==> config.mk <==
export PLATFORM = asap7
export DESIGN_NAME = brch_pred_upd_ctrl
export DESIGN_NICKNAME = d
export VERILOG_FILES = /design/src/rtl/brch_pred_pkg.sv /design/src/rtl/brch_pred_pend_q.sv /design/src/rtl/brch_pred_upd_ctrl.sv
export SDC_FILE = /design/constraint.sdc
export NUM_CORES = 1
export LEC_CHECK = 0
export BUFFER_PORTS_ARGS = -buffer_cell BUFx2_ASAP7_75t_R
export CAP_MARGIN = 20
export CORE_UTILIZATION = 54
export CORNER = BC
export CTS_CLUSTER_SIZE = 40
export DETAILED_ROUTE_END_ITERATION = 12
export GPL_ROUTABILITY_DRIVEN = 0
export GPL_TIMING_DRIVEN = 1
export PLACE_DENSITY = 0.78
export SLEW_MARGIN = 20
export SYNTH_ARGS = -nofsm -noshare
export SYNTH_HDL_FRONTEND = slang
export SYNTH_SLANG_ARGS = --single-unit
==> constraint.sdc <==
# times in ps, capacitances in fF
create_clock -name clk -period 230 [get_ports clk]
set_clock_uncertainty 20 [all_clocks]
set_input_delay 46 -clock clk [delete_from_list [all_inputs] [get_ports clk]]
set_output_delay 46 -clock clk [all_outputs]
set_load 0.5 [all_outputs]
==> src/rtl/brch_pred_pkg.sv <==
// Shared types and constants for the tournament branch-predictor update path.
package brch_pred_pkg;

    // Index width baked into the queue entry; the top-level IDX_W must match it.
    localparam int unsigned BRCH_IDX_W = 5;

    // Weakly-not-taken 2-bit counter value.
    localparam logic [1:0] PRED_WEAK_NT = 2'b01;

    typedef enum logic [1:0] {
        INIT,
        RUN,
        FLUSH
    } upd_ctrl_state_t;

    typedef struct packed {
        logic [BRCH_IDX_W-1:0] idx;
        logic                  pred_global;
        logic                  pred_local;
        logic                  pred_final;
    } brch_q_entry_t;

endpackage

==> src/rtl/brch_pred_pend_q.sv <==
// In-order queue of fetched-but-unresolved predicted branches.
module brch_pred_pend_q
    import brch_pred_pkg::*;
#(
    parameter int unsigned DEPTH = 4
) (
    input  logic                   clk_i,
    input  logic                   rst_i,
    input  logic                   push_i,
    input  logic                   pop_i,
    input  logic                   clr_i,
    input  brch_q_entry_t          push_data_i,
    output brch_q_entry_t          head_o,
    output logic [$clog2(DEPTH):0] occupancy_o,
    output logic                   full_o,
    output logic                   empty_o
);

    localparam int unsigned PTR_W = $clog2(DEPTH);
    localparam int unsigned CNT_W = PTR_W + 1;

    brch_q_entry_t    mem_q [DEPTH];
    brch_q_entry_t    mem_d [DEPTH];
    logic [PTR_W-1:0] head_q, head_d;
    logic [PTR_W-1:0] tail_q, tail_d;
    logic [CNT_W-1:0] count_q, count_d;
    logic             push_ok;
    logic             pop_ok;

    assign full_o      = (count_q == CNT_W'(DEPTH));
    assign empty_o     = (count_q == '0);
    assign occupancy_o = count_q;
    assign head_o      = mem_q[head_q];

    // A push into a full queue only fits when the head leaves in the same cycle.
    assign push_ok = push_i & (~full_o | pop_i);
    assign pop_ok  = pop_i & ~empty_o;

    // Next-state for storage, pointers and count; clear wins over push/pop.
    always_comb begin
        mem_d   = mem_q;
        head_d  = head_q;
        tail_d  = tail_q;
        count_d = count_q;
        if (clr_i) begin
            head_d  = '0;
            tail_d  = '0;
            count_d = '0;
        end else begin
            if (push_ok) begin
                mem_d[tail_q] = push_data_i;
                tail_d        = tail_q + PTR_W'(1);
            end
            if (pop_ok) begin
                head_d = head_q + PTR_W'(1);
            end
            unique case ({push_ok, pop_ok})
                2'b10:   count_d = count_q + CNT_W'(1);
                2'b01:   count_d = count_q - CNT_W'(1);
                default: count_d = count_q;
            endcase
        end
    end

    // Queue state registers.
    always_ff @(posedge clk_i or posedge rst_i) begin
        if (rst_i) begin
            for (int i = 0; i < DEPTH; i++) begin
                mem_q[i] <= '0;
            end
            head_q  <= '0;
            tail_q  <= '0;
            count_q <= '0;
        end else begin
            mem_q   <= mem_d;
            head_q  <= head_d;
            tail_q  <= tail_d;
            count_q <= count_d;
        end
    end

endmodule

==> src/rtl/brch_pred_upd_ctrl.sv <==
// Branch-predictor table update sequencer: init sweep, per-branch training
// writes, and mispredict squash of wrong-path queue entries.
module brch_pred_upd_ctrl
    import brch_pred_pkg::*;
#(
    parameter int unsigned IDX_W      = BRCH_IDX_W,
    parameter int unsigned DEPTH      = 4,
    parameter logic [1:0]  INIT_STATE = PRED_WEAK_NT
) (
    input  logic                   clk,
    input  logic                   rst,
    input  logic                   brch_fetch_vld,
    input  logic [IDX_W-1:0]       brch_fetch_idx,
    input  logic                   pred_global,
    input  logic                   pred_local,
    input  logic                   pred_final,
    input  logic                   resolve_vld,
    input  logic                   resolve_taken,
    input  logic                   hazard_stall,
    output logic                   stall_fetch,
    output logic                   init_busy,
    output logic                   tbl_wr_en,
    output logic [IDX_W-1:0]       tbl_wr_addr,
    output logic                   tbl_wr_init,
    output logic                   upd_taken,
    output logic                   upd_chooser_en,
    output logic                   upd_chooser_global,
    output logic                   mispredict_flush,
    output logic [$clog2(DEPTH):0] occupancy,
    output logic                   underflow_err
);

    localparam int unsigned ICNT_W = IDX_W + 1;

    if (IDX_W != BRCH_IDX_W) begin : g_idx_w_chk
        $error("IDX_W must equal brch_pred_pkg::BRCH_IDX_W");
    end
    if (DEPTH < 2 || (DEPTH & (DEPTH - 1)) != 0) begin : g_depth_chk
        $error("DEPTH must be a power of two and at least 2");
    end
    // The sweep value must be a weak counter state so first training can flip it.
    if (INIT_STATE != 2'b01 && INIT_STATE != 2'b10) begin : g_init_chk
        $error("INIT_STATE must be a weak counter state");
    end

    upd_ctrl_state_t   state_q, state_d;
    logic [ICNT_W-1:0] init_cnt_q, init_cnt_d;

    logic              q_push, q_pop, q_clr, q_full, q_empty, mispredict;
    brch_q_entry_t     q_head, q_push_data;

    logic              tbl_wr_en_q, tbl_wr_en_d;
    logic [IDX_W-1:0]  tbl_wr_addr_q, tbl_wr_addr_d;
    logic              tbl_wr_init_q, tbl_wr_init_d;
    logic              upd_taken_q, upd_taken_d;
    logic              upd_ch_en_q, upd_ch_en_d;
    logic              upd_ch_glb_q, upd_ch_glb_d;
    logic              flush_q, flush_d;
    logic              init_busy_q, init_busy_d;
    logic              underflow_q, underflow_d;

    // Queue handshakes; the queue is only live in RUN and is frozen by hazard_stall.
    assign q_pop       = (state_q == RUN) & resolve_vld & ~hazard_stall & ~q_empty;
    assign q_push      = (state_q == RUN) & brch_fetch_vld & ~hazard_stall & (~q_full | q_pop);
    assign mispredict  = q_pop & (q_head.pred_final != resolve_taken);
    assign q_clr       = mispredict;
    assign q_push_data = '{idx: brch_fetch_idx, pred_global: pred_global,
                           pred_local: pred_local, pred_final: pred_final};

    brch_pred_pend_q #(
        .DEPTH (DEPTH)
    ) u_pend_q (
        .clk_i       (clk),
        .rst_i       (rst),
        .push_i      (q_push),
        .pop_i       (q_pop),
        .clr_i       (q_clr),
        .push_data_i (q_push_data),
        .head_o      (q_head),
        .occupancy_o (occupancy),
        .full_o      (q_full),
        .empty_o     (q_empty)
    );

    // FSM state register.
    always_ff @(posedge clk or posedge rst) begin
        if (rst) begin
            state_q <= INIT;
        end else begin
            state_q <= state_d;
        end
    end

    // Sweep counter advances only in INIT; its extra MSB marks the end of the sweep.
    always_comb begin
        init_cnt_d = init_cnt_q;
        if (state_q == INIT) begin
            init_cnt_d = init_cnt_q + ICNT_W'(1);
        end
    end

    // FSM next-state.
    always_comb begin
        state_d = state_q;
        unique case (state_q)
            INIT:    if (init_cnt_d[IDX_W]) state_d = RUN;
            RUN:     if (mispredict) state_d = FLUSH;
            FLUSH:   state_d = RUN;
            default: state_d = INIT;
        endcase
    end

    // Next values for the registered table-write and status outputs.
    always_comb begin
        tbl_wr_en_d   = 1'b0;
        tbl_wr_addr_d = '0;
        tbl_wr_init_d = 1'b0;
        upd_taken_d   = 1'b0;
        upd_ch_en_d   = 1'b0;
        upd_ch_glb_d  = 1'b0;
        flush_d       = 1'b0;
        init_busy_d   = 1'b0;
        underflow_d   = underflow_q;
        unique case (state_q)
            INIT: begin
                tbl_wr_en_d   = 1'b1;
                tbl_wr_init_d = 1'b1;
                tbl_wr_addr_d = init_cnt_q[IDX_W-1:0];
                init_busy_d   = 1'b1;
            end
            RUN: begin
                if (resolve_vld && !hazard_stall && q_empty) begin
                    underflow_d = 1'b1;
                end
                if (q_pop) begin
                    tbl_wr_en_d   = 1'b1;
                    tbl_wr_addr_d = q_head.idx;
                    upd_taken_d   = resolve_taken;
                    // Chooser trains only when exactly one component was right.
                    upd_ch_en_d   = (q_head.pred_global == resolve_taken) ^
                                    (q_head.pred_local == resolve_taken);
                    upd_ch_glb_d  = (q_head.pred_global == resolve_taken);
                    flush_d       = mispredict;
                end
            end
            default: ;
        endcase
    end

    // Output and counter registers.
    always_ff @(posedge clk or posedge rst) begin
        if (rst) begin
            init_cnt_q    <= '0;
            tbl_wr_en_q   <= 1'b0;
            tbl_wr_addr_q <= '0;
            tbl_wr_init_q <= 1'b0;
            upd_taken_q   <= 1'b0;
            upd_ch_en_q   <= 1'b0;
            upd_ch_glb_q  <= 1'b0;
            flush_q       <= 1'b0;
            init_busy_q   <= 1'b0;
            underflow_q   <= 1'b0;
        end else begin
            init_cnt_q    <= init_cnt_d;
            tbl_wr_en_q   <= tbl_wr_en_d;
            tbl_wr_addr_q <= tbl_wr_addr_d;
            tbl_wr_init_q <= tbl_wr_init_d;
            upd_taken_q   <= upd_taken_d;
            upd_ch_en_q   <= upd_ch_en_d;
            upd_ch_glb_q  <= upd_ch_glb_d;
            flush_q       <= flush_d;
            init_busy_q   <= init_busy_d;
            underflow_q   <= underflow_d;
        end
    end

    assign tbl_wr_en          = tbl_wr_en_q;
    assign tbl_wr_addr        = tbl_wr_addr_q;
    assign tbl_wr_init        = tbl_wr_init_q;
    assign upd_taken          = upd_taken_q;
    assign upd_chooser_en     = upd_ch_en_q;
    assign upd_chooser_global = upd_ch_glb_q;
    assign mispredict_flush   = flush_q;
    assign init_busy          = init_busy_q;
    assign underflow_err      = underflow_q;
    assign stall_fetch        = init_busy_q | (state_q == FLUSH) | q_full;

endmodule
==> asap7_excerpts/config.mk <==
# Some lines of asap7/config.mk
# The design's config.mk overrides what is set with ?=.
export DONT_USE_CELLS          = *x1p*_ASAP7* *xp*_ASAP7*
export DONT_USE_CELLS          += SDF* ICG*
export PLACE_DENSITY ?= 0.60
export MIN_ROUTING_LAYER       ?= M2
export MIN_CLK_ROUTING_LAYER   ?= M4
export MAX_ROUTING_LAYER       ?= M7
==> asap7_excerpts/tech.lef <==
# Some lines of asap7/lef/asap7_tech_1x_201209.lef
LAYER M1
  TYPE ROUTING ;
  DIRECTION VERTICAL ;
  PITCH 0.036 ;
  WIDTH 0.018 ;
END M1
LAYER M2
  TYPE ROUTING ;
  DIRECTION HORIZONTAL ;
  WIDTH 0.018 ;
  PITCH 0.045 0.036 ;
END M2
LAYER M3
  TYPE ROUTING ;
  DIRECTION VERTICAL ;
  PITCH 0.036 ;
  WIDTH 0.018 ;
END M3
LAYER M4
  TYPE ROUTING ;
  DIRECTION HORIZONTAL ;
  PITCH 0.048 ;
  WIDTH 0.024 ;
END M4
LAYER M5
  TYPE ROUTING ;
  DIRECTION VERTICAL ;
  PITCH 0.048 ;
  WIDTH 0.024 ;
END M5
LAYER M6
  TYPE ROUTING ;
  DIRECTION HORIZONTAL ;
  PITCH 0.064 ;
  WIDTH 0.032 ;
END M6
LAYER M7
  TYPE ROUTING ;
  DIRECTION VERTICAL ;
  PITCH 0.064 ;
  WIDTH 0.032 ;
  TYPE ROUTING ;
  DIRECTION VERTICAL ;
END M7
# Some lines of asap7/lef/asap7sc7p5t_28_R_1x_220121a.lef
SITE asap7sc7p5t
  CLASS CORE ;
  SIZE 0.054 BY 0.270 ;
END asap7sc7p5t
==> asap7_excerpts/setRC.tcl <==
# Some lines of asap7/setRC.tcl
# kohm/um and fF/um, for estimates until the routed wires are extracted.
set_layer_rc -layer M2 -resistance 4.62311E-02 -capacitance 1.84542E-01
set_layer_rc -layer M3 -resistance 3.63251E-02 -capacitance 1.53955E-01
set_layer_rc -layer M4 -resistance 2.03083E-02 -capacitance 1.89434E-01
set_layer_rc -layer M5 -resistance 1.93005E-02 -capacitance 1.71593E-01
set_layer_rc -layer M6 -resistance 1.18619E-02 -capacitance 1.76146E-01
set_layer_rc -layer M7 -resistance 1.25311E-02 -capacitance 1.47030E-01
set_wire_rc -signal -resistance 3.23151E-02 -capacitance 1.73323E-01
set_wire_rc -clock -resistance 5.13971E-02 -capacitance 1.44549E-01
==> asap7_excerpts/cells.lib <==
/* Excerpt of the cell library that the flow read, with its values unchanged. It holds, for a
   selection of cell families, the type with the most total area after synthesis (run 1). It also
   covers part of the worst setup path after synthesis (run 1). Some of that path's arcs have their
   delay table, with only the index points near the path's slews and loads. Where several tables fit
   an arc's edges, the slowest sets its delay; tables that set no delay on this path are left out.
   The other tables are samples, cut to their first index points. All files have the units and
   conditions of the first. Everything else is left out. */
/* asap7/lib/NLDM/asap7sc7p5t_INVBUF_RVT_FF_nldm_220122.lib.gz */
library (asap7sc7p5t_INVBUF_RVT_FF_nldm_211120) {
  delay_model : table_lookup;
  capacitive_load_unit (1,ff);
  leakage_power_unit : "1pW";
  time_unit : "1ps";
  voltage_unit : "1V";
  nom_temperature : 0;
  nom_voltage : 0.77;
  operating_conditions (PVT_0P77V_0C) {
    process : 1;
    temperature : 0;
    voltage : 0.77;
  }
  lu_table_template (delay_template_7x7_x1) {
    variable_1 : input_net_transition;
    variable_2 : total_output_net_capacitance;
  }
  cell (BUFx6f_ASAP7_75t_R) {
    area : 0.1458;
    pin (Y) {
      direction : output;
      function : "A";
      timing () {
        related_pin : "A";
        timing_sense : positive_unate;
        timing_type : combinational;
        cell_fall (delay_template_7x7_x1) {
          index_1 ("10, 20");
          index_2 ("5.76, 11.52");
          values ( \
            "14.9841, 17.745", \
            "18.0847, 20.795" \
          );
        }
      }
    }
    pin (A) {
      direction : input;
      capacitance : 1.33316;
    }
  }
  cell (INVx1_ASAP7_75t_R) {
    area : 0.04374;
    leakage_power () {
      value : 32.6162;
    }
    pin (Y) {
      direction : output;
      function : "!A";
    }
    pin (A) {
      direction : input;
      capacitance : 0.683716;
    }
  }
}
/* asap7/lib/NLDM/asap7sc7p5t_OA_RVT_FF_nldm_211120.lib.gz */
library (asap7sc7p5t_OA_RVT_FF_nldm_211120) {
  lu_table_template (delay_template_7x7_x1) {
    variable_1 : input_net_transition;
    variable_2 : total_output_net_capacitance;
  }
  power_lut_template (power_template_7x7_x1) {
    variable_1 : input_transition_time;
    variable_2 : total_output_net_capacitance;
  }
  cell (OA21x2_ASAP7_75t_R) {
    area : 0.10206;
    leakage_power () {
      value : 118.393;
    }
    pin (Y) {
      direction : output;
      function : "(A1 * B) + (A2 * B)";
      timing () {
        related_pin : "B";
        timing_sense : positive_unate;
        timing_type : combinational;
        when : "(A1 * !A2)";
        cell_rise (delay_template_7x7_x1) {
          index_1 ("5, 10, 20");
          index_2 ("1.44, 2.88, 5.76");
          values ( \
            "16.2206, 18.7715, 23.1502", \
            "17.1387, 19.688, 24.067", \
            "18.9316, 21.4773, 25.8598" \
          );
        }
      }
      internal_power () {
        related_pin : "B";
        when : "(!A1 * A2)";
        rise_power (power_template_7x7_x1) {
          index_1 ("5, 10, 20");
          index_2 ("1.44, 2.88, 5.76");
          values ( \
            "0.2211, 0.231332, 0.242734", \
            "0.215092, 0.224645, 0.236653", \
            "0.210249, 0.217085, 0.221296" \
          );
        }
      }
    }
    pin (A1) {
      direction : input;
      capacitance : 0.618357;
    }
    pin (A2) {
      direction : input;
      capacitance : 0.64849;
    }
    pin (B) {
      direction : input;
      capacitance : 0.636321;
    }
  }
}
/* asap7/lib/NLDM/asap7sc7p5t_SIMPLE_RVT_FF_nldm_211120.lib.gz */
library (asap7sc7p5t_SIMPLE_RVT_FF_nldm_250407) {
  lu_table_template (delay_template_7x7) {
    variable_1 : input_net_transition;
    variable_2 : total_output_net_capacitance;
  }
  cell (AND3x1_ASAP7_75t_R) {
    area : 0.08748;
    pin (Y) {
      direction : output;
      function : "(A * B * C)";
      timing () {
        related_pin : "B";
        timing_sense : positive_unate;
        timing_type : combinational;
        cell_fall (delay_template_7x7) {
          index_1 ("10, 20");
          index_2 ("0.72, 1.44, 2.88");
          values ( \
            "12.4947, 14.4225, 17.9346", \
            "15.1641, 17.1399, 20.6945" \
          );
        }
      }
    }
    pin (A) {
      direction : input;
      capacitance : 0.653322;
    }
    pin (B) {
      direction : input;
      capacitance : 0.612447;
    }
    pin (C) {
      direction : input;
      capacitance : 0.645417;
    }
  }
  cell (NAND2x2_ASAP7_75t_R) {
    area : 0.1458;
    pin (Y) {
      direction : output;
      function : "(!A) + (!B)";
      timing () {
        related_pin : "B";
        timing_sense : negative_unate;
        timing_type : combinational;
        cell_rise (delay_template_7x7) {
          index_1 ("20, 40, 80");
          index_2 ("5.76, 11.52, 23.04");
          values ( \
            "17.418, 25.23, 40.6147", \
            "22.9483, 32.1045, 47.5638", \
            "30.8732, 42.9056, 61.3501" \
          );
        }
      }
    }
    pin (A) {
      direction : input;
      capacitance : 2.09909;
    }
    pin (B) {
      direction : input;
      capacitance : 2.22176;
    }
  }
  cell (OR4x1_ASAP7_75t_R) {
    area : 0.10206;
    pin (Y) {
      direction : output;
      function : "(A) + (B) + (C) + (D)";
      timing () {
        related_pin : "B";
        timing_sense : positive_unate;
        timing_type : combinational;
        cell_rise (delay_template_7x7) {
          index_1 ("5, 10, 20");
          index_2 ("0.72, 1.44");
          values ( \
            "10.577, 12.6655", \
            "12.0726, 14.1579", \
            "14.2712, 16.3854" \
          );
        }
      }
    }
    pin (A) {
      direction : input;
      capacitance : 0.65693;
    }
    pin (B) {
      direction : input;
      capacitance : 0.613645;
    }
    pin (C) {
      direction : input;
      capacitance : 0.612334;
    }
    pin (D) {
      direction : input;
      capacitance : 0.630443;
    }
  }
}
/* asap7/lib/NLDM/asap7sc7p5t_SEQ_RVT_FF_nldm_220123.lib */
library (asap7sc7p5t_SEQ_RVT_FF_nldm_220123) {
  lu_table_template (delay_template_7x7) {
    variable_1 : input_net_transition;
    variable_2 : total_output_net_capacitance;
  }
  power_lut_template (passive_power_template_7x1) {
    variable_1 : input_transition_time;
  }
  cell (DFFASRHQNx1_ASAP7_75t_R) {
    area : 0.37908;
    leakage_power () {
      value : 190.671;
    }
    pin (QN) {
      direction : output;
      function : "IQN";
      timing () {
        related_pin : "CLK";
        timing_sense : non_unate;
        timing_type : rising_edge;
        cell_fall (delay_template_7x7) {
          index_1 ("5, 10");
          index_2 ("0.72, 1.44");
          values ( \
            "36.5224, 40.4407", \
            "38.0546, 41.9779" \
          );
        }
      }
    }
    pin (CLK) {
      direction : input;
      capacitance : 0.503152;
      internal_power () {
        when : "(!D * !RESETN * !SETN * !QN)";
        rise_power (passive_power_template_7x1) {
          index_1 ("5, 10, 20");
          values ( \
            "0.3345, 0.32966, 0.324972" \
          );
        }
      }
    }
    pin (D) {
      direction : input;
      capacitance : 0.623429;
    }
    pin (RESETN) {
      direction : input;
      capacitance : 0.802909;
    }
    pin (SETN) {
      direction : input;
      capacitance : 1.16446;
    }
    ff (IQN,IQNN) {
      clear : "!SETN";
      clocked_on : "CLK";
      next_state : "!D";
      preset : "!RESETN";
    }
  }
}
Cells and area after synthesis (run 1), for the excerpt's cell types
{ "synth_cell_usage": {"columns": ["cell", "count", "total_area_um2"], "rows": [
  ["DFFASRHQNx1", 59, 22.366],
  ["OA21x2", 33, 3.368],
  ["INVx1", 62, 2.712],
  ["OR4x1", 9, 0.919],
  ["BUFx6f", 3, 0.437],
  ["AND3x1", 4, 0.350],
  ["NAND2x2", 1, 0.146],
  ["other types (28)", 149, 15.805],
  ["total", 320, 46.102]
]} }

Slew, load and delay along the worst setup path after synthesis (run 1)
No wires, ideal clock.
{ "synth_launch": {"path_kind": "register -> register", "launch_clk_at_ps": 0.0} }
{ "synth_arcs": {"columns": ["cell", "arc", "edges", "in_slew_ps", "output_load_fF", "arc_delay_ps"], "rows": [
  ["DFFASRHQNx1", "CLK -> QN", "rise -> fall", 0.0, 1.33, 38.3],
  ["BUFx6f", "A -> Y", "fall -> fall", 18.3, 7.73, 18.5],
  ["AND3x1", "B -> Y", "fall -> fall", 10.2, 1.20, 13.8],
  ["OR5x1", "E -> Y", "fall -> fall", 9.0, 1.33, 34.9],
  ["BUFx6f", "A -> Y", "fall -> fall", 15.1, 9.20, 18.2],
  ["OR4x2", "B -> Y", "fall -> fall", 11.4, 5.14, 38.5],
  ["NAND2x2", "B -> Y", "fall -> rise", 21.8, 6.34, 18.7],
  ["BUFx6f", "A -> Y", "rise -> rise", 25.3, 8.48, 19.3],
  ["OR4x1", "B -> Y", "rise -> rise", 12.3, 0.64, 12.3],
  ["OA21x2", "B -> Y", "rise -> rise", 7.6, 0.62, 15.3]
]} }
{ "synth_path_end": {"arrival_time_ps": 227.9, "required_time_ps": 195.3, "path_slack_ps": -32.5} }

==> impl_metrics.env, run 1 <==
export IMPL_status="finished, violations left"
export IMPL_violations="setup timing"
export IMPL_antennaDiodeCount=0
export IMPL_fp_dieW_um=11.2
export IMPL_final_nets=465
export IMPL_grt_pass1_vias=3097
export IMPL_syn_cell_area_um2=46.1
export IMPL_hold_end="underflow_err$_DFFE_PP0P_"
export IMPL_core_um2=81.8
export IMPL_hold_violations=0
export IMPL_place_area_um2=55.1
export IMPL_synth_top_area_share_pct=48.5
export IMPL_detail_route_antenna_nets=0
export IMPL_area_growth_pct=26.8
export IMPL_layout_common_cells="INVx1 (60), DFFASRHQNx1 (59), TIEHIx1 (59)"
export IMPL_overflow=0
export IMPL_clockBufferDepth=2
export IMPL_ios=31
export IMPL_root_buffer="BUFx2"
export IMPL_r2r_cells=8
export IMPL_syn_inst=320
export IMPL_drv_slew=0
export IMPL_synth_area_top_cells="DFFASRHQNx1 (49%), OA21x2 (7.3%), INVx1 (5.9%)"
export IMPL_cp_start_kind="flip-flop"
export IMPL_min_path_type="in -> reg"
export IMPL_multiInputGateArea_um2=19.8
export IMPL_pwr_density_cell_nw_per_um2=38200
export IMPL_arrival_ps=264
export IMPL_dp_slack_ps=-15.6
export IMPL_worst_slew_pin_slew_ps=84.7
export IMPL_die_area_um2=126
export IMPL_fin_ws_ps=-13.6
export IMPL_clk_pin_slew_worst_paths_ps=22
export IMPL_drt_first_iter_violations=119
export IMPL_period_share_pct=106
export IMPL_drive_above_1_share_pct=39.0
export IMPL_track_usage_pct=9.14
export IMPL_final_setup_viol_count=34
export IMPL_worstPathMaxFanout=8
export IMPL_die_h_um=11.2
export IMPL_r2r_start="u_pend_q.occupancy_o[0]$_DFFE_PP0P_"
export IMPL_avgSynthCellArea_um2=0.144
export IMPL_slew_headroom_pct=73.5
export IMPL_rsz0062_at_grt="true"
export IMPL_cts_tree="built"
export IMPL_worstPathRequired_ps=251
export IMPL_fp_row_count=33
export IMPL_finalCoreUtilization_pct=71.4
export IMPL_max_freq_ghz=4.11
export IMPL_drc=0
export IMPL_start_util_pct=56.4
export IMPL_async_flop_share_pct=100
export IMPL_grt_first_pass_wirelength_mm=1.45
export IMPL_finalWirelength_um=897
export IMPL_grt_max_degree=60
export IMPL_ir_drop_v=0.00876
export IMPL_vias_per_cell=6.29
export IMPL_nFillCells=398
export IMPL_critPathLaunch="u_pend_q.occupancy_o[0]$_DFFE_PP0P_"
export IMPL_hold_depth=3
export IMPL_max_cap_viol_count=0
export IMPL_regArea_um2=22.4
export IMPL_drt_pass1_iter_count=4
export IMPL_cts_sinks=59
export IMPL_ys_flop_type="DFFASRHQNx1"
export IMPL_r2r_setup_slack_ps=-14
export IMPL_ys_types=35
export IMPL_h_tree_depth=3
export IMPL_p_leak_nw=30.5
export IMPL_ys_seq_area_share_pct=48.5
export IMPL_hold_start="resolve_vld"
export IMPL_fin_crit_ps=244
export IMPL_place_port_buffers=30
export IMPL_yosys_area_top_type="DFFASRHQNx1"
export IMPL_endpoint_kind="flip-flop"
export IMPL_ys_seq_elements=59
export IMPL_vias=3283
export IMPL_ys_warn_count=1
export IMPL_final_common_cell="INVx1"
export IMPL_worstReg2RegEnd="u_pend_q.mem_q[31]$_DFFE_PP0P_"
export IMPL_wl_per_cell_um=1.72
export IMPL_crit_type="reg -> reg"
export IMPL_stdcell_area_um2=58.4
export IMPL_clock_latency_ps=45
export IMPL_cts_buffers=9
export IMPL_dp_hpwl_um=670
[final cells by class]
class | count | share of cell area (%)
clock buffers | 14 | 2.64
clock inverters | 2 | 0.299
well taps | 66 | 3.29
multi-input cells | 181 | 33.8
repair buffers | 79 | 12.6
inverters | 62 | 4.69
tie cells | 59 | 4.42
flip-flops and latches | 59 | 38.3
[critical path, stage by stage (launching register included)]
cell,delay (ps)
DFFASRHQNx1,55
AND3x1,21
OR5x1,33
BUFx3,18
AO211x2,19
NAND2x2,16
BUFx6f,18
NOR3x2,15
OA21x2,23
[synth_stat cells, drive strengths merged (3+ instances only)]
master,count
AND2,5
AND3,4
AND4,5
AO21,14
AO211,3
AO32,4
BUF,17
DFFASRHQN,59
INV,62
NAND2,17
NOR2,16
OA21,33
OA211,11
OAI21,4
OR3,31
OR4,10
XNOR2,10
[state kept, by name (all words and copies together) (netlist names), 2 cells and up]
name,flops
u_pend_q.mem_q,32
init_cnt_q,6
tbl_wr_addr,5
u_pend_q.occupancy_o,3
state_q,2
u_pend_q.head_q,2
u_pend_q.tail_q,2
[worst max path at each step]
stage                                          end  slack, ps  depth (start not counted)
floorplan           u_pend_q.mem_q[24]$_DFFE_PP0P_        -31                          9
global placement    u_pend_q.mem_q[26]$_DFFE_PP0P_        -13                          8
detailed placement   u_pend_q.mem_q[0]$_DFFE_PP0P_        -16                          8
CTS                 u_pend_q.mem_q[31]$_DFFE_PP0P_        -12                          8
global route        u_pend_q.mem_q[31]$_DFFE_PP0P_        -18                          8
finish              u_pend_q.mem_q[31]$_DFFE_PP0P_        -14                          8
[through the flow]
step	instances	total power, mW	hold WS [ps]	TNS [ps]
2_1_floorplan	378	1.64	24.9	-760
3_3_place_gp	495	1.85	25.9	-352
3_5_place_dp	495	1.87	27.3	-436
4_1_cts	519	2.20	2.18	-306
5_1_grt	522	2.30	7.31	-531
6_report	522	2.23	8.14	-352
[power breakdown]
part / switching (mW) / internal [mW] / leakage, nW / total, mW
Sequential: 0.128 / 0.658 / 6.89 / 0.786
Clock: 0.146 / 0.160 / 1.33 / 0.306
Combinational: 0.512 / 0.629 / 22.3 / 1.14
Total: 0.786 / 1.45 / 30.5 / 2.23
[per-layer routing]
layer  wire (um)  global-route usage (%)  vias to the layer above
M7             0                       0                        -
M6             0                       0                        0
M5            29                    3.25                        0
M4            87                    2.49                       31
M3           460                    19.1                      224
M2           320                    19.9                     1769
M1             -                       -                     1259
[repair_timing]
| action | in CTS | in global routing |
|---|---|---|
| pin swaps | 25 | 7 |
| resized for setup | 4 | 11 |
| hold buffers | 1 | 1 |
| hold endpoints to repair | 1 | 2 |
| setup buffers | 5 | 2 |
| gates cloned | 2 | 0 |
| endpoints found under the setup margin | 39 | 40 |
[cells by family after synthesis]
logic type             share of synthesized area (%)
XOR/XNOR                                        4.17
flip-flops                                      48.5
AO/OA/AOI/OAI                                   17.9
AND/OR/NAND/NOR                                 19.7
buffers and inverters                           9.61
other                                         0.0949
No activity file was read; power rests on OpenSTA's default activity.
==> run 2: changes to the inputs <==
--- a/config.mk
+++ b/config.mk
@@ -7,6 +7,7 @@
 export LEC_CHECK = 0
 export BUFFER_PORTS_ARGS = -buffer_cell BUFx2_ASAP7_75t_R
 export CAP_MARGIN = 20
+export CORE_MARGIN = 1.5
 export CORE_UTILIZATION = 54
 export CORNER = BC
 export CTS_CLUSTER_SIZE = 40
@@ -17,4 +18,6 @@
 export SLEW_MARGIN = 20
 export SYNTH_ARGS = -nofsm -noshare
 export SYNTH_HDL_FRONTEND = slang
+export SYNTH_HIERARCHICAL = 1
+export SYNTH_MINIMUM_KEEP_SIZE = 0
 export SYNTH_SLANG_ARGS = --single-unit
==> run 2 against run 1 <==
Net effect:
- the run still ends with setup timing unresolved
- routed wire length is 2.3% lower
- synthesized area is 2.9% higher
- critical path depth is 4 higher
- largest power group unchanged
- flip-flop and latch count stayed put
- core utilization is 4.2 points lower
- combinational power is 9% lower
- critical endpoint is now u_pend_q/mem_q[18]$_DFFE_PP0P_
- fmax is 8.8% lower
- sequential power is 3.2% lower
- die area is 21% higher
==> impl_metrics.env, run 2 <==
export IMPL_status="finished, violations left"
export IMPL_violations="setup timing"
export IMPL_vias_per_cell=6.41
export IMPL_yosys_area_top_type="DFFASRHQNx1"
export IMPL_drive_above_1_share_pct=35.6
export IMPL_pwr_density_cell_nw_per_um2=36500
export IMPL_cp_slowest_cell="DFFASRHQNx1"
export IMPL_placedCellCount=498
export IMPL_worst_slew_pin_slew_ps=120
export IMPL_drt_first_iter_violations=52
export IMPL_period_share_pct=116
export IMPL_r2r_setup_slack_ps=-37
export IMPL_max_freq_ghz=3.75
export IMPL_worst_path_largest_cell_delay_ps=47
export IMPL_arrival_ps=277
export IMPL_worstReg2RegEnd="u_pend_q/mem_q[18]$_DFFE_PP0P_"
export IMPL_cp_cell_sequence="BUFx3 -> NOR2x1 -> AO21x1 -> AO21x1 -> XNOR2x2 -> INVx2 -> AND2x4 -> INVx4 -> OA211x2 -> BUFx6f -> AND4x1 -> AOI21x1"
export IMPL_clock_latency_ps=45
export IMPL_synth_most_common_cell="DFFASRHQNx1"
export IMPL_place_area_um2=55.6
export IMPL_dp_hpwl_um=656
export IMPL_drc=0
export IMPL_worstPathRequired_ps=240
export IMPL_syn_cell_area_um2=47.4
export IMPL_avgSynthCellArea_um2=0.145
export IMPL_ys_top_cells_by_count="DFFASRHQNx1 (59), INVx1 (57), AOI21x1 (25), AND4x1 (24), AO21x1 (21)"
export IMPL_seqPwrFrac_pct=36.1
export IMPL_endpoint_kind="flip-flop"
export IMPL_final_nets=457
export IMPL_track_usage_pct=7.17
export IMPL_stdcell_area_um2=57.7
export IMPL_die_area_um2=153
export IMPL_r2r_cells=12
export IMPL_area_growth_pct=21.6
export IMPL_grt_pass1_vias=2987
export IMPL_cts_buffers=9
export IMPL_r2r_start="u_pend_q/head_q[1]$_DFFE_PP0P_"
export IMPL_postCtsHoldBufs=0
export IMPL_vias=3303
export IMPL_p_leak_nw=30.4
export IMPL_wl_per_cell_um=1.70
export IMPL_ir_drop_v=0.00991
export IMPL_synth_area_top_cells="DFFASRHQNx1 (47%), AOI21x1 (6.1%), INVx1 (5.3%)"
export IMPL_grt_max_degree=30
export IMPL_largest_register="u_pend_q/mem_q"
export IMPL_cp_common_cell="AO21x1"
export IMPL_place_port_buffers=30
export IMPL_grt_first_pass_wirelength_mm=1.39
export IMPL_syn_inst=328
export IMPL_h_tree_depth=3
export IMPL_crit_type="reg -> reg"
export IMPL_largest_register_ffs=32
export IMPL_ys_types=35
export IMPL_core_um2=85.8
export IMPL_ios=31
export IMPL_finalPower_mw=2.11
export IMPL_worstPathMaxFanout=12
export IMPL_root_buffer="BUFx2"
export IMPL_async_flop_share_pct=100
export IMPL_finalWirelength_um=876
export IMPL_clockBufferDepth=2
export IMPL_final_setup_viol_count=37
export IMPL_internal_power_mw=1.36
export IMPL_cp_start_kind="flip-flop"
export IMPL_clk_pin_slew_worst_paths_ps=22
export IMPL_fin_ws_ps=-37.0
export IMPL_fin_crit_ps=267
export IMPL_power_share_clock_pct=14.5
export IMPL_drv_slew=0
export IMPL_cts_sinks=59
export IMPL_fp_dieW_um=12.4
export IMPL_nFillCells=445
export IMPL_final_cells=515
export IMPL_critPathLaunch="u_pend_q/head_q[1]$_DFFE_PP0P_"
export IMPL_ys_seq_area_share_pct=47.2
export IMPL_start_util_pct=55.3
export IMPL_min_path_type="in -> async"
export IMPL_fp_row_count=34
export IMPL_hold_violations=0
export IMPL_detail_route_antenna_nets=0
export IMPL_slew_headroom_pct=62.4
export IMPL_cts_tree="built"
export IMPL_p_comb_share_pct=49.4
export IMPL_cp_endpoint="u_pend_q/mem_q[18]$_DFFE_PP0P_"
export IMPL_layout_common_cells="DFFASRHQNx1 (59), TIEHIx1 (59), INVx1 (50)"
export IMPL_ys_flop_type="DFFASRHQNx1"
export IMPL_max_cap_viol_count=0
export IMPL_rsz0062_at_grt="true"
export IMPL_ys_warn_count=33
export IMPL_power_switching_mw=0.746
export IMPL_overflow=0
export IMPL_antennaDiodeCount=0
export IMPL_drt_pass1_iter_count=5
export IMPL_ys_seq_elements=59
export IMPL_sw_frac_of_total_pct=35.4
export IMPL_die_h_um=12.4
export IMPL_synth_top_area_share_pct=47.2
## run 2: cell count changes after synthesis, sizes merged, moves of 4 or more
cell   previous run  this run
AND2              5         9
OA21             33        14
NOR2             16        12
AND4              5        26
AO21             14        21
OR3              31         8
INV              62        58
AOI21             1        25
BUF              17        26
NAND2            17        13
## run 2: what timing repair did
item,CTS,global route
gates resized for setup,3,6
setup endpoints to repair,39,41
pin swaps,4,10
setup buffers,2,1
## run 2: cells by family after synthesis
family | count (synthesis) | synth area share [%]
xor+xnor | 13 | 4.43
other cells | 2 | 0.184
flops | 59 | 47.2
simple gates | 90 | 19.0
compound gates | 80 | 18.3
buf+inv | 84 | 11.0
## run 2: metal layers
layer / vias up / wire length, um / GRT usage, %
M1: 1265 / - / -
M2: 1816 / 305 / 15.1
M3: 198 / 449 / 15.1
M4: 24 / 93 / 2.23
M5: 0 / 27 / 2.45
M6: 0 / 0 / 0
M7: - / 0 / 0
## run 2: stage by stage
| stage | worst slack [ps] | TNS (ps) | utilization (%) | hold slack [ps] |
|---|---|---|---|---|
| finish | -37.0 | -1121 | 67.3 | 1.43 |
| global placement | -28.2 | -885 | 64.8 | 19.3 |
| CTS | -35.5 | -1090 | 67.0 | 1.66 |
| floorplan | -47.4 | -1563 | - | 18.1 |
| detailed placement | -31.2 | -990 | 64.8 | 19.6 |
| global route | -42.4 | -1328 | 67.3 | 0.561 |
## run 2: worst min path at each step
| stage | start | endpoint | slack, ps | cells after the start |
|---|---|---|---|---|
| 2_1_floorplan | u_pend_q/mem_q[24]$_DFFE_PP0P_ | u_pend_q/mem_q[24]$_DFFE_PP0P_ | 18 | 1 |
| 3_3_place_gp | u_pend_q/mem_q[30]$_DFFE_PP0P_ | u_pend_q/mem_q[30]$_DFFE_PP0P_ | 19 | 1 |
| 4_1_cts | rst | u_pend_q/occupancy_o[1]$_DFFE_PP0P_ | 2 | 2 |
| 6_report | rst | u_pend_q/occupancy_o[1]$_DFFE_PP0P_ | 1 | 2 |
| 5_1_grt | rst | u_pend_q/occupancy_o[1]$_DFFE_PP0P_ | 0.6 | 2 |
| 3_5_place_dp | u_pend_q/mem_q[29]$_DFFE_PP0P_ | u_pend_q/mem_q[29]$_DFFE_PP0P_ | 20 | 1 |
## run 2: worst max-delay path: cells and delay by family, from the launching register on
family / cells / cell delay [ps]
AO/OA/AOI/OAI: 4 / 66
buffers and inverters: 4 / 49
AND/OR/NAND/NOR: 3 / 41
flip-flops: 1 / 47
XOR/XNOR: 1 / 26
## run 2: power by group through the flow
stage / Combinational [mW] / Clock (mW) / Sequential, mW
5_1_grt: 1.09 / 0.319 / 0.770
2_1_floorplan: 0.867 / 0 / 0.764
3_5_place_dp: 1.03 / 0 / 0.776
6_report: 1.04 / 0.305 / 0.761
3_3_place_gp: 1.02 / 0 / 0.771
4_1_cts: 1.04 / 0.305 / 0.762
## run 2: cell type report
cell class	instances	area (um^2)	share of cell area [%]
well taps	68	1.98	3.44
clock buffers	15	1.68	2.91
flip-flops and latches	59	22.4	38.8
multi-input cells	183	19.9	34.6
tie cells	59	2.58	4.47
inverters	58	2.71	4.70
repair buffers	73	6.43	11.1
==> run 3: changes to the inputs <==
==> constraint.sdc (replaced) <==
# times in ps, capacitances in fF
create_clock -name clk -period 230 [get_ports clk]
set_clock_uncertainty 20 [all_clocks]
set_input_delay 46 -clock clk [delete_from_list [all_inputs] [get_ports clk]]
set_output_delay 46 -clock clk [all_outputs]
set_load 10 [all_outputs]
==> run 3 against run 2 <==
Net effect:
- the run still ends with setup timing unresolved
- worst hold slack better by 3.6 ps
- sequential power is 0.5% higher
- largest cell class unchanged
- critical path type unchanged
- critical endpoint is now u_pend_q/mem_q[10]$_DFFE_PP0P_
- clock power is 12% lower
- cell count is 3.1% higher
==> impl_metrics.env, run 3 (synthesis results as in run 2) <==
export IMPL_seqPwrFrac_pct=33.5
export IMPL_overflow=0
export IMPL_p_comb_share_pct=54.7
export IMPL_clockBufferDepth=2
export IMPL_fp_dieW_um=12.4
export IMPL_worstPathMaxFanout=12
export IMPL_cts_tree="built"
export IMPL_max_cap_viol_count=0
export IMPL_sw_frac_of_total_pct=40.0
export IMPL_internal_power_mw=1.37
export IMPL_ios=31
export IMPL_hold_depth=3
export IMPL_vias=3483
export IMPL_power_share_clock_pct=11.8
export IMPL_clk_pin_slew_worst_paths_ps=22
export IMPL_slew_headroom_pct=62.4
export IMPL_p_leak_nw=32.4
export IMPL_final_nets=473
export IMPL_hold_violations=0
export IMPL_drc=0
export IMPL_power_switching_mw=0.915
export IMPL_layout_common_cells="DFFASRHQNx1 (59), TIEHIx1 (59), BUFx3 (50)"
export IMPL_grt_first_pass_wirelength_mm=1.52
export IMPL_antennaDiodeCount=0
export IMPL_detail_route_antenna_nets=0
export IMPL_ir_drop_v=0.0112
export IMPL_min_path_type="in -> reg"
export IMPL_core_um2=85.8
export IMPL_tns_ps=-1520
export IMPL_die_h_um=12.4
export IMPL_root_buffer="BUFx2"
export IMPL_arrival_ps=287
export IMPL_drt_first_iter_violations=36
export IMPL_worst_hold_slack_ps=5.00
export IMPL_final_setup_viol_count=40
export IMPL_finalWirelength_um=936
export IMPL_start_util_pct=55.3
export IMPL_worstPathRequired_ps=241
export IMPL_drt_pass1_iter_count=2
export IMPL_r2r_cells=12
export IMPL_drv_slew=0
export IMPL_fp_row_count=34
export IMPL_drive_above_1_share_pct=38.4
export IMPL_place_port_buffers=30
export IMPL_vias_per_cell=6.56
export IMPL_area_growth_pct=25.0
export IMPL_period_share_pct=120
export IMPL_h_tree_depth=3
export IMPL_fin_crit_ps=276
export IMPL_violations="setup timing"
export IMPL_clock_latency_ps=45
export IMPL_largest_register="u_pend_q/mem_q"
export IMPL_cts_buffers=9
export IMPL_cts_sinks=59
export IMPL_dp_hpwl_um=676
export IMPL_die_area_um2=153
export IMPL_endpoint_kind="flip-flop"
export IMPL_status="finished, violations left"
export IMPL_largest_register_ffs=32
export IMPL_crit_type="reg -> reg"
export IMPL_cp_start_kind="flip-flop"
export IMPL_grt_max_degree=28
export IMPL_grt_pass1_vias=3240
export IMPL_max_freq_ghz=3.62
export IMPL_fin_ws_ps=-46.4
export IMPL_rsz0062_at_grt="true"
export IMPL_wl_per_cell_um=1.76
export IMPL_track_usage_pct=7.68
export IMPL_worst_slew_pin_slew_ps=120
export IMPL_pwr_density_cell_nw_per_um2=38500
==> run 3: layer usage <==
layer,GRT usage [%],part of all wire [%],routed length [um]
M2,17.1,35,324
M3,16.0,51,482
M4,2.07,11,106
M5,2.26,2.4,22
M6,0,0,0
M7,0,0,0
==> run 3: power groups by stage <==
| stage | registers (mW) | logic (mW) | clock network [mW] |
|---|---|---|---|
| 6_report | 0.765 | 1.25 | 0.269 |
| 5_1_grt | 0.775 | 1.29 | 0.281 |
| 4_1_cts | 0.764 | 1.23 | 0.270 |
| 3_5_place_dp | 0.777 | 1.18 | 0 |
| 3_3_place_gp | 0.773 | 1.16 | 0 |
| 2_1_floorplan | 0.764 | 1.01 | 0 |
==> run 3: critical path: stages (launching register included) <==
cell         delay (ps)
DFFASRHQNx1          54
BUFx6f               20
NOR2x2                7
AO21x1               12
AO21x1               14
XNOR2x2              26
INVx2                 7
AND2x4               17
INVx4                 5
OA211x2              32
BUFx6f               19
AND4x1               17
AOI21x1              10
==> run 3: worst paths after layout <==
kind	slack [ps]	start	to
setup / recovery	-46	u_pend_q/head_q[1]$_DFFE_PP0P_	u_pend_q/mem_q[10]$_DFFE_PP0P_
hold / removal	5	resolve_vld	underflow_err$_DFFE_PP0P_
setup reg to reg	-46	u_pend_q/head_q[1]$_DFFE_PP0P_	u_pend_q/mem_q[10]$_DFFE_PP0P_
hold reg to reg	19	u_pend_q/mem_q[30]$_DFFE_PP0P_	u_pend_q/mem_q[30]$_DFFE_PP0P_
max in group asynchronous	121	rst	u_pend_q/mem_q[10]$_DFFE_PP0P_
min in group asynchronous	10	rst	u_pend_q/occupancy_o[2]$_DFFE_PP0P_
==> run 3: cell type report <==
cell class / count / area [um^2]
fill: 434 / 26.5
sequential: 59 / 22.4
clock buffer: 14 / 1.39
inverter: 58 / 2.78
timing repair buffer: 89 / 8.06
tap: 68 / 1.98
clock inverter: 1 / 0.0729
tie: 59 / 2.58
multi-input combinational: 183 / 20.0
==> run 3: through the flow <==
| stage | power (mW) | instances | util [%] | cell area (um^2) | setup slack [ps] |
|---|---|---|---|---|---|
| CTS | 2.27 | 531 | 68.9 | 59.1 | -44.0 |
| finish | 2.28 | 531 | 69.1 | 59.3 | -46.4 |
| floorplan | 1.77 | 385 | - | 50.3 | -47.4 |
| detailed placement | 1.95 | 503 | 65.1 | 55.9 | -40.5 |
| global route | 2.35 | 531 | 69.1 | 59.3 | -51.2 |
| global placement | 1.94 | 503 | 65.1 | 55.9 | -36.0 |
==> run 3: repair_timing <==
| item | CTS | global route |
|---|---|---|
| hold buffers | 1 | 0 |
| hold endpoints to repair | 10 | 0 |
| endpoints found under the setup margin | 39 | 43 |
| resized for setup | 21 | 12 |
| setup buffers | 12 | 2 |
| pin swaps | 10 | 12 |
